**config.mk**
```make
export PLATFORM = asap7
export DESIGN_NAME = vga_sync_monitor
export DESIGN_NICKNAME = d
export VERILOG_FILES = /design/src/rtl/vga_pkg.sv /design/src/rtl/vga_edge_detect.sv /design/src/rtl/vga_sync_monitor.sv
export SDC_FILE = /design/constraint.sdc
export NUM_CORES = 1
export LEC_CHECK = 0
export ABC_CLOCK_PERIOD_IN_PS = 590
export BUFFER_PORTS_ARGS = -buffer_cell BUFx2_ASAP7_75t_R
export CORE_AREA = 1.5 1.5 16 16.2
export CORNER = TC
export CTS_CLUSTER_DIAMETER = 30
export CTS_CLUSTER_SIZE = 12
export DETAILED_ROUTE_END_ITERATION = 8
export DIE_AREA = 0 0 17.5 17.7
export PLACE_DENSITY_LB_ADDON = 0.2
export SYNTH_ARGS = -nofsm -noshare
export SYNTH_HDL_FRONTEND = slang
export SYNTH_SLANG_ARGS = --single-unit
```
**constraint.sdc**
```tcl
# times in ps, capacitances in fF
create_clock -name clk_vga -period 590 [get_ports clk_vga]
set_input_delay 177 -clock clk_vga [delete_from_list [all_inputs] [get_ports clk_vga]]
set_output_delay 177 -clock clk_vga [all_outputs]
set_load 1 [all_outputs]
```
**src/rtl/vga_pkg.sv**
```systemverilog
// Shared VGA timing types and reference constants used by the sync driver,
// the sync monitor and their benches.
package vga_pkg;

  // Monitor lock state.
  typedef enum logic [1:0] {
    SEARCH  = 2'd0,
    MEASURE = 2'd1,
    LOCKED  = 2'd2
  } mon_state_t;

  // XGA (1024x768 @ 60 Hz) line and frame timing.
  localparam int H_TOTAL = 1344;
  localparam int H_SYNC  = 136;
  localparam int V_TOTAL = 806;
  localparam int V_SYNC  = 6;

endpackage

```
**src/rtl/vga_edge_detect.sv**
```systemverilog
// Registers one active-low sync line and reports its edges. The edges are
// combinational against the live input, so they are visible in the same
// cycle the input changes.
module vga_edge_detect (
  input  logic clk_vga,
  input  logic rst_n,
  input  logic din,
  output logic rise,
  output logic fall
);

  logic din_r;

  // Previous-cycle copy of the line; idles high (sync inactive) out of reset.
  always_ff @(posedge clk_vga or negedge rst_n) begin
    if (!rst_n) din_r <= 1'b1;
    else        din_r <= din;
  end

  assign fall = din_r & ~din;
  assign rise = ~din_r & din;

endmodule

```
**src/rtl/vga_sync_monitor.sv**
```systemverilog
// Receive-side VGA timing monitor. Measures line period, hsync width, lines
// per frame and vsync width from an hs/vs pair, locks once the measurements
// repeat for LOCK_FRAMES frames, and flags loss of lock or sync.
module vga_sync_monitor
  import vga_pkg::*;
#(
  parameter int H_W         = 12,
  parameter int V_W         = 11,
  parameter int LOCK_FRAMES = 2,
  parameter int TIMEOUT     = 4095,
  parameter int V_MAX       = 2047
) (
  input  logic           clk_vga,
  input  logic           rst_n,
  input  logic           hs,
  input  logic           vs,
  output logic [H_W-1:0] h_total,
  output logic [H_W-1:0] h_sync,
  output logic [V_W-1:0] v_total,
  output logic [V_W-1:0] v_sync,
  output logic [H_W-1:0] h_pos,
  output logic [V_W-1:0] v_pos,
  output logic           frame_start,
  output logic           locked,
  output logic           mode_err
);

  localparam logic [H_W-1:0] H_SAT = '1;
  localparam logic [V_W-1:0] V_SAT = '1;
  localparam logic [H_W-1:0] H_TO  = H_W'(TIMEOUT);
  localparam logic [V_W-1:0] V_TO  = V_W'(V_MAX);
  localparam int             MW    = (LOCK_FRAMES > 1) ? $clog2(LOCK_FRAMES) : 1;
  localparam logic [MW-1:0]  LOCK_AT = MW'(LOCK_FRAMES - 1);
  localparam int             SW    = 2*H_W + 2*V_W;

  logic           hs_rise, hs_fall, vs_rise, vs_fall;
  logic [H_W-1:0] h_cnt, line_len, hsw;
  logic [V_W-1:0] v_cnt, vsw;
  logic           have_prev, line_err;
  logic           len_mismatch, line_err_now;
  logic           timeout;
  logic [H_W-1:0] len_nxt, hsw_nxt;
  logic [SW-1:0]  snap_nxt, ref_q;
  logic           ref_valid, snap_ok;
  logic [MW-1:0]  match_cnt, match_nxt;
  mon_state_t     state;

  vga_edge_detect u_hs_edge (
    .clk_vga (clk_vga),
    .rst_n   (rst_n),
    .din     (hs),
    .rise    (hs_rise),
    .fall    (hs_fall)
  );

  vga_edge_detect u_vs_edge (
    .clk_vga (clk_vga),
    .rst_n   (rst_n),
    .din     (vs),
    .rise    (vs_rise),
    .fall    (vs_fall)
  );

  // Clock counter within a line: line period at hs fall, low width at hs rise.
  always_ff @(posedge clk_vga or negedge rst_n) begin
    if (!rst_n) begin
      h_cnt    <= '0;
      line_len <= '0;
      hsw      <= '0;
    end else begin
      if (hs_fall) begin
        line_len <= h_cnt;
        h_cnt    <= H_W'(1);
      end else if (h_cnt != H_SAT) begin
        h_cnt <= h_cnt + 1'b1;
      end
      if (hs_rise) hsw <= h_cnt;
    end
  end

  // A line only counts as irregular against an earlier line of the same frame,
  // so the line that ends first after a vs fall is never compared.
  assign len_mismatch = hs_fall & have_prev & (h_cnt != line_len);
  // The last line of a frame ends on the closing vs fall; fold it in here.
  assign line_err_now = line_err | len_mismatch;

  // Sticky per-frame line-length consistency flag.
  always_ff @(posedge clk_vga or negedge rst_n) begin
    if (!rst_n) begin
      have_prev <= 1'b0;
      line_err  <= 1'b0;
    end else if (vs_fall) begin
      have_prev <= 1'b0;
      line_err  <= 1'b0;
    end else if (hs_fall) begin
      have_prev <= 1'b1;
      if (len_mismatch) line_err <= 1'b1;
    end
  end

  // Line counter within a frame; a line starting on the vs fall is line 1.
  always_ff @(posedge clk_vga or negedge rst_n) begin
    if (!rst_n) begin
      v_cnt <= '0;
      vsw   <= '0;
    end else begin
      if (vs_fall)                       v_cnt <= hs_fall ? V_W'(1) : '0;
      else if (hs_fall && v_cnt != V_SAT) v_cnt <= v_cnt + 1'b1;
      // A line starting on the vs rise still belongs to the sync pulse.
      if (vs_rise) vsw <= v_cnt + V_W'(hs_fall);
    end
  end

  // Frame measurement as seen at the closing vs fall, including any edge
  // that lands in that same cycle.
  assign len_nxt  = hs_fall ? h_cnt : line_len;
  assign hsw_nxt  = hs_rise ? h_cnt : hsw;
  assign snap_nxt = {len_nxt, hsw_nxt, v_cnt, vsw};
  assign snap_ok  = ref_valid & (snap_nxt == ref_q) & ~line_err_now;
  assign match_nxt = snap_ok ? match_cnt + 1'b1 : '0;

  // Sync stays lost while either counter sits at its limit.
  assign timeout = (h_cnt == H_TO) | (v_cnt == V_TO);

  // Lock FSM with snapshot registers and registered status pulses.
  always_ff @(posedge clk_vga or negedge rst_n) begin
    if (!rst_n) begin
      state       <= SEARCH;
      locked      <= 1'b0;
      mode_err    <= 1'b0;
      frame_start <= 1'b0;
      match_cnt   <= '0;
      ref_valid   <= 1'b0;
      ref_q       <= '0;
      h_total     <= '0;
      h_sync      <= '0;
      v_total     <= '0;
      v_sync      <= '0;
    end else begin
      mode_err    <= 1'b0;
      frame_start <= vs_fall;
      if (timeout) begin
        // Snapshot outputs hold their last good values.
        if (state == LOCKED) mode_err <= 1'b1;
        state     <= SEARCH;
        locked    <= 1'b0;
        match_cnt <= '0;
        ref_valid <= 1'b0;
      end else if (vs_fall) begin
        unique case (state)
          SEARCH: begin
            // Partial frame seen so far is meaningless; start measuring.
            state     <= MEASURE;
            match_cnt <= '0;
            ref_valid <= 1'b0;
          end
          MEASURE: begin
            {h_total, h_sync, v_total, v_sync} <= snap_nxt;
            ref_q     <= snap_nxt;
            ref_valid <= 1'b1;
            match_cnt <= match_nxt;
            if (match_nxt == LOCK_AT) begin
              state  <= LOCKED;
              locked <= 1'b1;
            end
          end
          LOCKED: begin
            {h_total, h_sync, v_total, v_sync} <= snap_nxt;
            if (!snap_ok) begin
              mode_err  <= 1'b1;
              locked    <= 1'b0;
              match_cnt <= '0;
              state     <= MEASURE;
              ref_q     <= snap_nxt;
            end
          end
          default: state <= SEARCH;
        endcase
      end
    end
  end

  assign h_pos = h_cnt;
  assign v_pos = v_cnt;

endmodule
```
==> impl_summary.md, run 1 <==
Routing
The total routed wirelength is roughly 2.5 mm. The number of vias in the routed layout is 8,356. The M4 wire length is just under 300 um. The routed length per instance is 2.12 um. The number of DRC violations after detailed routing is 0. The DRC violation total after the first TritonRoute iteration is about 210. Wire segments on M3 add up to 1.23 mm in the final route. The first detailed-routing pass ran for 4 iterations. The residual antenna-violating net count after detailed routing is 0. The number of vias per cell after detailed routing is around 7. The length of routed wiring on M2 is 920 um.

Yosys
Ranked by total cell area, the synthesized netlist is headed by DFFASRHQNx1 49%, XNOR2x2 6.5%, AO21x1 4.6%, AND3x1 4.5%, AOI21x1 4.3%. For this run, the leading register cell type out of synthesis is DFFASRHQNx1. The portion of synthesized cell area occupied by the leading cell type is 0.495.

The average cell area after synthesis is roughly 0.15 um^2. The number of different library cells used by synthesis comes to 38. The share of async-settable or async-resettable flops after synthesis is 1.00. Of the synthesized area, sequential elements account for 0.495.

Synthesis inferred about 160 register bits. The top cell type by total area after synthesis is DFFASRHQNx1. Synthesis handed over a netlist of 820 instances.

For this run, the number of Yosys warnings is 1. The mapped netlist covers around 120 um^2.

Critical path
Walking the worst path, the cells encountered are BUFx2 > BUFx6f > NOR2x2 > AO21x1 > INVx1 > XNOR2x2 > OR4x1 > OR3x1 > OR5x1 > BUFx6f > AND3x1 > AOI21x1. The kind of cell with the highest combined delay along the critical path is simple AND/OR/NAND/NOR gates. The type of destination of the critical path is a register. The cell with the largest stage delay on the worst path is OR5x1. In this run the register-to-register setup slack is 89 ps. The terminus of the critical flop-to-flop path is h_total[9]$_DFFE_PN0P_.

Data on the critical path arrives at its endpoint at 565 ps. The critical path launch point type is a primary input. Measured in cells, the most critical reg-to-reg path has a length of 8. The biggest cell delay along the critical path is ~64 ps. The worst path required time is between 600 and 700 ps. The number of buffers and inverters on the critical path is 4. The critical path in this run is classified as in -> reg. The number of cells on the critical path is 12. Of all nets on the critical path, the largest fanout is 25. By instance count, the cell type seen most on the critical path is BUFx6f.

The startpoint identified for the worst register-to-register timing path is h_pos[1]$_DFFE_PN0P_.

STA
In the finished design, the share of the clock period the worst path needs comes to 0.859. In the final timing run, aggregate negative setup slack is 0 ps. Setup repair after global routing left no endpoint under its margin. The slew at the pin closest to its max-slew limit is 166 ps. Derived from the worst setup path, the maximum achievable clock frequency is 1970 MHz. The setup skew after layout is about 6.3 ps. Once routing completed, OpenROAD measured the worst setup slack at approximately 83 ps.

Counting I/O delays and the setup requirement, the final critical path takes ~500 ps. The final hold violation count is 0. The total of endpoints with negative setup slack in the final report is 0.

The total count of max-transition violations in the final report came to 0. The max-slew headroom at the worst pin is 0.481.

Cells and area
The number of non-filler instances in the completed layout is 1,180. In the final layout, the share of cells above drive strength 1 is 0.308. The net count of the finished layout is 1,064. The number of fill cells in the layout is around 1,100. The top cell types in the final layout, fill and taps aside, are 161 x DFFASRHQNx1, 161 x TIEHIx1, 107 x INVx1, 74 x BUFx2, 65 x AO21x1. From synthesis to final layout, the design area changed by 16.9%.

The number of antenna diodes in the final layout is 0.

Status
The flow ran to the end, and the final reports show no timing, DRC or antenna violations.

Placed design
The port buffer count is between 70 and 80. The congestion estimate from routability-driven global placement came to about 0.56. The placed cell count is 1,149. The half-perimeter wire length after placement is 1.84 mm. The worst setup timing slack at the placement stage is 7.28 ps.

Global routing
The residual overflow from global routing is 0. The total track usage is 0.0983. The maximum number of pins on one net before global-route repair is between 60 and 70. The first global-routing pass estimated just under 4 mm of wire. The number of global-route vias before repair is 7,470.

CTS
The clock tree synthesis step divided the H-tree into 4 levels. The number of instances resized during post-cts repair is 0. The clock latency of the later-clocked register in the worst-skew pair is about 85 ps. After clock tree synthesis, the clock-pin slew on the worst setup and hold paths is between 15 and 20 ps.

The total clock sinks is roughly 160. The tree is rooted in a BUFx4. The TritonCTS clock tree is built. In this run the deepest clock path goes through 2 buffers. The number of buffers inserted for hold repair after clock tree synthesis is 0. The number of buffers created by CTS is 17. In this run the post-CTS setup repair buffer count came out at 0.

Power
The combinational fraction of design power is 0.366. Power spread over the standard cell area amounts to 8710 nW/um^2. The analysis attributes to cell leakage a power of about 100 nW.

The net switching power figure is 0.416 mW. Of the total power, registers draw 0.413. Of the total power, the clock network draws 0.221.

Across the VDD grid, the largest voltage drop is roughly 2500 uV. The final total power is 1.26 mW. The internal power of the cells totals 0.841 mW. The proportion of total power due to net switching is 0.331.

Hold path
The hold path depth is 1. In this run the most critical hold path is launched from have_prev$_DFFE_PN0P_. The worst hold path terminates at have_prev$_DFFE_PN0P_. The path class of the tightest hold or removal check is reg -> reg.

Floorplanning
The floorplan core area is roughly 210 um^2. The die is between 15 and 20 um wide. After floorplanning, the core was divided into 54 placement rows. The die area is 310 um^2. The die is 17.7 um tall.

The initial utilization of the core area, before any placement, comes to 0.585. between 70 and 80 I/O pins were placed.

Flow run
Max-cap violations in this run came to 0.
[cell type report]
cell class	instances	area [um^2]	area share
well taps	108	3.15	0.0218
multi-input cells	490	52.7	0.365
inverters	112	4.97	0.0345
flip-flops and latches	161	61.0	0.423
clock inverters	12	1.84	0.0127
repair buffers	117	9.81	0.0680
clock buffers	19	3.75	0.0260
tie cells	161	7.04	0.0488
[cells by family after synthesis]
| group | count (synthesis) | share of synthesized area |
|---|---|---|
| AO/OA/AOI/OAI | 190 | 0.164 |
| XOR/XNOR | 63 | 0.0820 |
| buffers and inverters | 168 | 0.0783 |
| flip-flops | 161 | 0.495 |
| other | 1 | 0.000354 |
| AND/OR/NAND/NOR | 237 | 0.181 |
[synthesized netlist by cell type, types with 2 or more instances]
library cell and n:
DFFASRHQNx1 161, INVx1 107, AO21x1 65, AND3x1 63
OA21x2 50, XNOR2x2 50, AOI21x1 45, NAND2x1 45
AND2x2 42, BUFx2 34, OR3x1 25, BUFx3 16
OR4x1 13, NOR3x1 12, XOR2x2 12, NOR2x1 10
OR2x2 9, OAI21x1 8, AND4x1 7, AO22x1 6
INVx2 5, OR5x1 5, BUFx6f 4, AO32x1 3
OA211x2 3, AND5x1 2, AO21x2 2, AOI221x1 2
BUFx4f 2, NOR2x2 2, OA222x2 2, OA31x2 2
[worst register-to-register path, stage delays in order (launching register included)]
cell and delay, ps:
DFFASRHQNx1 91, OR5x1 69, OR4x1 64, NOR2x2 34, INVx2 20, NAND2x1 29
OR3x1 84, BUFx3 62, AO21x1 30
[power groups by stage]
stage	Combinational (mW)	Clock [mW]	Sequential [mW]
3_5_place_dp	0.460	0	0.525
6_report	0.460	0.278	0.519
4_1_cts	0.462	0.280	0.518
5_1_grt	0.483	0.289	0.524
2_1_floorplan	0.361	0	0.510
3_3_place_gp	0.455	0	0.523
[worst max path at each step]
stage,startpoint,to,slack [ps]
after floorplan,hs,ref_q[12]$_DFFE_PN0P_,52
after global placement,hs,ref_q[4]$_DFFE_PN0P_,14
after detailed placement,hs,ref_q[9]$_DFFE_PN0P_,7
after CTS,hs,ref_q[38]$_DFFE_PN0P_,91
after global routing,h_pos[1]$_DFFE_PN0P_,h_total[9]$_DFFE_PN0P_,74
final,hs,ref_q[7]$_DFFE_PN0P_,83
[metrics by stage]
stage / utilization / area [um^2] / hold WS (ps)
after floorplan: - / 130 / 56.2
after global placement: 0.657 / 139 / 58.5
after detailed placement: 0.657 / 139 / 59.4
after CTS: 0.684 / 144 / 58.9
after global routing: 0.684 / 144 / 61.1
final: 0.684 / 144 / 59.4
[routing by layer]
| metal | global-route usage | vias to the layer above | share of wire |
|---|---|---|---|
| M4 | 0.0298 | 69 | 0.12 |
| M5 | 0.0194 | 0 | 0.024 |
| M3 | 0.192 | 586 | 0.49 |
| M6 | 0 | 0 | 0 |
| M7 | 0 | - | 0 |
| M2 | 0.243 | 4700 | 0.37 |
| M1 | - | 3001 | - |
[state kept, by name (all words and copies together), names as in the netlist]
name             flops
ref_valid            1
v_sync              11
line_err             1
v_pos               11
v_total             11
line_len            12
h_sync              12
ref_q               46
u_vs_edge.din_r      1
frame_start          1
match_cnt            1
hsw                 12
locked               1
have_prev            1
u_hs_edge.din_r      1
h_pos               12
state                2
vsw                 11
h_total             12
mode_err             1
Power figures use the tool's default switching activity.
==> run 2: changes to the inputs <==
CAP_MARGIN = 30   (was not set)
CORE_AREA = 1.5 1.5 13.4 19.4   (was 1.5 1.5 16 16.2)
DIE_AREA = 0 0 14.9 20.9   (was 0 0 17.5 17.7)
==> run 2 against run 1 <==
Maximum frequency rose by 0.91%; clock skew fell by 1.1 ps; clock power rose by 1%; critical path depth did not move; sequential share of layout area barely moved; sequential cell count did not move; sequential power barely moved; global-route usage fell by 0.057 points; die area rose by 0.54%; hold slack improved by 0.54 ps; total power rose by 0.16%; final area barely moved; critical path type unchanged.
==> impl_summary.md, run 2 (same netlist as run 1, synthesis figures left out) <==
Status
The flow ran to the end, and the final reports show no timing, DRC or antenna violations.

Cells and area
The share of final-layout standard cells stronger than drive strength 1 came to 0.307 (-0.00129). The flip-flop and latch area is 61.0 um^2 (unchanged). The number of flip-flops under the largest register name is 46 (unchanged).

In the layout the commonest cells are 161 x DFFASRHQNx1, 161 x TIEHIx1, 107 x INVx1, 75 x BUFx2, 65 x AO21x1. The number of antenna repair diodes is 0 (unchanged). The post-layout net count is 1,061 (-0.28%). The synthesis-to-layout area growth is 16.8% (about the same). The multi-input logic area is 52.7 um^2 (unchanged). The number of fill cells in the layout is 1,104 (-0.54%). The cell area after layout is 144 um^2 (about the same).

More flip-flops sit in one register than any other, and that register is ref_q.

STA
The slew at the pin closest to its max-slew limit is 165 ps (-1.11 ps). The final period utilization was 0.851 (-0.00772). The total count of max-transition violations in the final report came to 0 (unchanged). The max-slew headroom at the worst pin is 0.485 (+0.00347). The post-route minimum period came to 502 ps (-4.56 ps).

The final hold violation count was 0 (unchanged). Setup repair after global routing left no endpoint under its margin. The total of endpoints with negative setup slack in the final report was 0 (unchanged).

The total negative setup slack is 0 ps (unchanged). The maximum frequency from static timing analysis is 1990 MHz (+0.91%). The worst hold slack across all endpoints is 59.9 ps (+0.536 ps). The setup skew after layout is 5.23 ps (-1.06 ps).

Routing
The total length of routed M3 wires was 1.39 mm (+13%). The M4 wire length is 190 um (-35%). The length of routed wiring on M2 is 813 um (-12%).

The total routed wirelength was 2.45 mm (-2.3%). The number of DRC violations after detailed routing is 0 (unchanged). The routed length per instance was 2.04 um (-3.9%). The DRC violation total after the first TritonRoute iteration came to 236 (+14%). The number of vias per cell after detailed routing is 6.73 (-4.9%). The number of vias in the routed layout is 8,078 (-3.3%). The residual antenna-violating net count after detailed routing is 0 (unchanged). The number of iterations in the first detailed-routing pass is 4 (unchanged).

Critical path
The reg-to-reg setup timing slack is 89 ps (about the same). The data arrival time of the critical path is 563 ps (-2 ps). STA classifies the critical path endpoint as a register. The origin of the critical flop-to-flop path is h_pos[1]$_DFFE_PN0P_. The worst path required time came to 651 ps (+3 ps). The path depth of the worst reg2reg path came to 8 (unchanged).

STA classifies the critical path startpoint as a primary input. The largest driver fanout on the critical path was 17 (-32%). The worst setup path is of the in -> reg kind. The terminus of the critical flop-to-flop path is h_total[11]$_DFFE_PN0P_.

Placed design
The port buffer count is 75 (unchanged). The cell area reported after detailed placement is 139 um^2 (+0.27%). The half-perimeter wire length after placement is 1.84 mm (+0.31%). The global placement routability congestion is 0.559 (+0.38%).

Global routing
The maximum number of pins on one net before global-route repair is 67 (+9.8%). The M2 routing resource usage after global routing came to 0.197 (-0.0459). The residual overflow from global routing is 0 (unchanged). The most used routing layer in global routing is M3.

The M3 usage in global routing is 0.228 (+0.0357). The routing usage on M4 is 0.0253 (-0.00450). The first-pass GRT wire length is 3.91 mm (-1.2%). The number of global-route vias before repair is 7,416 (-0.72%). The total track usage is 0.0978 (-0.000573).

CTS
The total clock sinks was 161 (unchanged). The total setup buffers inserted after CTS is 0 (unchanged). The clock-pin transition on the worst setup and hold timing paths is 16 ps (about the same). The number of buffers inserted for hold repair after clock tree synthesis is 0 (unchanged). TritonCTS built the clock tree. The clock latency of the later-clocked register in the worst-skew pair is 86 ps (about the same). Clock tree synthesis selected as its root buffer the cell BUFx4. The maximum root-to-sink buffer count is 2 (unchanged).

The number of instances resized during post-cts repair is 0 (unchanged). The number of buffers created by CTS came to 17 (unchanged). The CTS H-tree depth is 4 (unchanged).

Floorplanning
The total number of placement rows is 65 (+20%). The die area came to 311 um^2 (+0.54%). The floorplan core area came to 208 um^2 (-1.2%). The number of I/O pins came to 76 (unchanged). The die height was 20.9 um (+18%).

The die outline width is 14.9 um (-15%). The initial core utilization was 0.592 (+0.00704).

Power
The power density over cell area came to 8730 nW/um^2 (+0.23%). The highest ir drop seen on vdd is 2600 uV (+4.1%). The leakage power is 99.6 nW (-0.32%).

Hold path
In this run the worst hold path is classified as reg -> reg. The worst hold endpoint is ref_q[5]$_DFFE_PN0P_. The source of the worst hold timing path is ref_q[5]$_DFFE_PN0P_. The hold path depth is 1 (unchanged).

Flow run
The total of max-cap violations is 0 (unchanged).
-- run 2: power breakdown --
part | internal [mW] | switching, mW | total, mW
Combinational | 0.255 | 0.205 | 0.460
Sequential | 0.443 | 0.0739 | 0.517
Clock | 0.154 | 0.128 | 0.282
-- run 2: how the worst max path moves through the flow --
stage	from	to	slack (ps)	cells after the start
2_1_floorplan	hs	ref_q[12]$_DFFE_PN0P_	52	11
3_3_place_gp	hs	ref_q[9]$_DFFE_PN0P_	16	12
3_5_place_dp	hs	ref_q[3]$_DFFE_PN0P_	13	12
4_1_cts	h_pos[1]$_DFFE_PN0P_	h_total[11]$_DFFE_PN0P_	89	8
5_1_grt	h_pos[1]$_DFFE_PN0P_	h_total[11]$_DFFE_PN0P_	73	8
6_report	hs	ref_q[20]$_DFFE_PN0P_	88	12
-- run 2: layout make-up --
cell class                 instances  share of cell area
sequential                       161               0.423
multi-input combinational        490               0.365
clock buffer                      22              0.0291
tie                              161              0.0489
clock inverter                    10             0.00627
inverter                         112              0.0345
tap                              130              0.0263
timing repair buffer             114              0.0662
-- run 2: through the flow --
stage          power, mW   util  setup WS [ps]  std cells
2_1_floorplan      0.871      -           51.9        980
3_3_place_gp       0.979  0.667           16.2       1168
3_5_place_dp       0.985  0.667           12.8       1168
4_1_cts             1.26  0.691           89.5       1200
5_1_grt             1.30  0.691           73.0       1200
6_report            1.26  0.691           88.0       1200
-- run 2: critical path, stage by stage --
cell	delay, ps
BUFx2	21
BUFx6f	25
NOR2x2	23
BUFx3	36
AO21x1	27
INVx1	19
XNOR2x2	40
OR3x1	40
OR5x1	66
NAND2x2	25
BUFx6f	28
OA21x2	27
-- run 2: metal layers --
metal,vias to the layer above,part of all wire
M4,52,0.078
M3,425,0.57
M6,0,0
M1,2995,-
M7,-,0
M2,4606,0.33
M5,0,0.020
==> run 3: changes to the inputs <==
GPL_TIMING_DRIVEN = 0   (was not set)
==> run 3 against run 2 <==
Routed wire length grew 7.9%; worst setup slack lost 37 ps; sequential share of layout area shrank 0.35 points; via count grew 2.7%; critical path type unchanged; critical endpoint is now ref_q[11]$_DFFE_PN0P_; final area grew 0.83%; largest power group unchanged.
==> impl_summary.md, run 3 (same netlist as run 1, synthesis figures left out) <==
Global routing
The maximum number of pins on one net before global-route repair is 63 (-6.0%). The total track usage is 0.104 (+0.00658). The residual overflow from global routing is 0 (unchanged).

The first-pass GRT wire length was 4.11 mm (+5.2%). The number of global-route vias before repair is 7,770 (+4.8%).

Power
The proportion of total power due to net switching came to 0.329 (+0.00624). The final total power was 1.25 mW (-1.1%). The combinational fraction of design power is 0.373 (+0.008). The highest ir drop seen on vdd is 2660 uV (+2.2%). The power density over cell area came to 8570 nW/um^2 (-1.9%). The fraction of power consumed by sequential logic was 0.412 (about the same). The clock power share is 0.215 (-0.009). The net switching power figure is 0.410 mW (+0.86%).

The internal portion of total power is 0.836 mW (-2.0%). The leakage power is 101 nW (+1.8%).

Critical path
The worst path buffer plus inverter count is 4 (-1). The worst setup path is of the in -> reg kind. The cell with the largest stage delay on the worst path is OR5x1. The critical path goes through BUFx2 > NOR2x2 > BUFx2 > AND3x1 > OR4x1 > OR5x1 > OR3x1 > OR5x1 > BUFx6f > BUFx3 > AND3x1 > AOI21x1. The largest driver fanout on the critical path is 10 (-7). The data arrival time of the critical path is 600 ps (+37 ps). The number of cells on the critical path is 12 (unchanged). The type of destination of the critical path is a register. The worst path required time is 650 ps (about the same). The critical path launch point type is a primary input. The path depth of the worst reg2reg path is 11 (+3).

The biggest cell delay along the critical path is 61 ps (-5 ps). The cell family contributing the most delay on the critical path is simple AND/OR/NAND/NOR gates.

STA
Setup repair after global routing left no endpoint under its margin. The total negative setup slack is 0 ps (unchanged). The maximum frequency from static timing analysis is 1850 MHz (-6.9%). The slew at the pin closest to its max-slew limit is 149 ps (-16.2 ps).

The final hold violation count was 0 (unchanged). The total count of max-transition violations in the final report is 0 (unchanged). The setup skew after layout was 7.24 ps (+2.01 ps). The post-route minimum period came to 540 ps (+37.5 ps). The total of endpoints with negative setup slack in the final report is 0 (unchanged).

The worst path setup slack after routing came to 50.5 ps (-37.5 ps). The worst hold slack across all endpoints was 59.7 ps (-0.244 ps). The max-slew headroom at the worst pin is 0.535 (+0.0507).

The final period utilization is 0.914 (+0.0635).

Cells and area
The cell area after layout was 145 um^2 (+0.83%). More flip-flops sit in one register than any other, and that register is ref_q. The share of final-layout standard cells stronger than drive strength 1 was 0.319 (+0.0121).

Relative to the synthesized area, the layout overhead comes to 17.8%. The number of antenna repair diodes is 0 (unchanged). The post-layout net count is 1,080 (+1.8%).

The number of non-filler instances in the completed layout came to 1,219 (+1.6%). In the layout the commonest cells are 161 x DFFASRHQNx1, 161 x TIEHIx1, 111 x BUFx2, 107 x INVx1, 65 x AO21x1. The number of flip-flops under the largest register name is 46 (unchanged). The final core utilization was 0.697 (+0.00573).

Floorplanning
The die outline width was 14.9 um (unchanged). The die area is 311 um^2 (unchanged). The initial core utilization was 0.592 (unchanged). The floorplan core area was 208 um^2 (unchanged). The die height was 20.9 um (unchanged). The number of I/O pins was 76 (unchanged). The total number of placement rows is 65 (unchanged).

CTS
The maximum root-to-sink buffer count is 2 (unchanged). The total setup buffers inserted after CTS was 0 (unchanged). The tree is rooted in a BUFx4. The clock latency of the later-clocked register in the worst-skew pair is 88 ps (+3 ps). The number of buffers created by CTS came to 17 (unchanged). TritonCTS built the clock tree. The number of instances resized during post-cts repair is 0 (unchanged). The CTS H-tree depth is 4 (unchanged).

The clock-pin transition on the worst setup and hold timing paths was 17 ps (about the same). The number of buffers inserted for hold repair after clock tree synthesis was 0 (unchanged). The total clock sinks is 161 (unchanged).

Routing
The length of routed wiring on M2 was 831 um (+2.2%). The number of iterations in the first detailed-routing pass is 4 (unchanged). The DRC violation total after the first TritonRoute iteration is 189 (-20%). The residual antenna-violating net count after detailed routing is 0 (unchanged). The number of vias in the routed layout was 8,295 (+2.7%). The routed length per instance was 2.16 um (+6.2%). The M4 wire length is 231 um (+22%).

The number of DRC violations after detailed routing came to 0 (unchanged). The total routed wirelength is 2.64 mm (+7.9%). The total length of routed M3 wires was 1.50 mm (+7.5%). The number of vias per cell after detailed routing is 6.80 (+1.1%).

Placed design
The cell area reported after detailed placement is 141 um^2 (+1.1%). The half-perimeter wire length after placement came to 2.03 mm (+10%). The placed cell count was 1,187 (+1.6%).

The worst setup timing slack at the placement stage is -29.5 ps (-42.3 ps). The port buffer count is 75 (unchanged). The global placement routability congestion is 0.581 (+3.9%).

Hold path
The hold path depth came to 1 (unchanged). The type of the worst min-delay path is reg -> reg.

Flow run
The total of max-cap violations is 0 (unchanged).

Status
The run finished with clean final reports.
run 3: changes by cell type in the layout (fill, tap and decap cells not counted), sizes merged:
cell  before  now
BUF      136  154
INV      122  123
run 3: worst register-to-register path, stage by stage (launching register included):
cell and delay (ps):
DFFASRHQNx1 84, NAND2x1 36, BUFx3 39, NOR2x1 19
OR4x1 39, OR5x1 61, OR3x1 45, OR5x1 60
BUFx6f 30, BUFx3 35, AND3x1 26, AOI21x1 13
run 3: path summary, 6_finish.rpt:
path,startpoint,endpoint,slack (ps)
setup reg to reg,u_hs_edge.din_r$_DFF_PN1_,ref_q[11]$_DFFE_PN0P_,81
hold / removal,ref_q[7]$_DFFE_PN0P_,ref_q[7]$_DFFE_PN0P_,60
hold reg to reg,ref_q[7]$_DFFE_PN0P_,ref_q[7]$_DFFE_PN0P_,60
setup / recovery,hs,ref_q[11]$_DFFE_PN0P_,50
max in group asynchronous,rst_n,u_hs_edge.din_r$_DFF_PN1_,295
min in group asynchronous,rst_n,v_total[9]$_DFFE_PN0P_,97
run 3: area by class of cell:
cell class	instances	area [um^2]
plain buffers	56	4.69
inverters	112	4.97
clock buffers	21	3.76
fillers	1093	63.1
tie cells	161	7.04
multi-input cells	490	52.7
repair buffers	77	6.39
well taps	130	3.79
clock inverters	11	1.01
flip-flops and latches	161	61.0
run 3: power groups by stage:
stage / sequential (mW) / clock, mW / combinational (mW)
global route: 0.519 / 0.278 / 0.490
global placement: 0.519 / 0 / 0.459
detailed placement: 0.520 / 0 / 0.466
floorplan: 0.510 / 0 / 0.361
CTS: 0.513 / 0.268 / 0.468
finish: 0.513 / 0.268 / 0.465
run 3: routing by layer:
metal  vias to the layer above  part of all wire  global-route usage
M6                           0                 0                   0
M2                        4679              0.31               0.205
M3                         513              0.57               0.247
M5                           0             0.030              0.0271
M7                           -                 0                   0
M1                        3033                 -                   -
M4                          70             0.088              0.0236
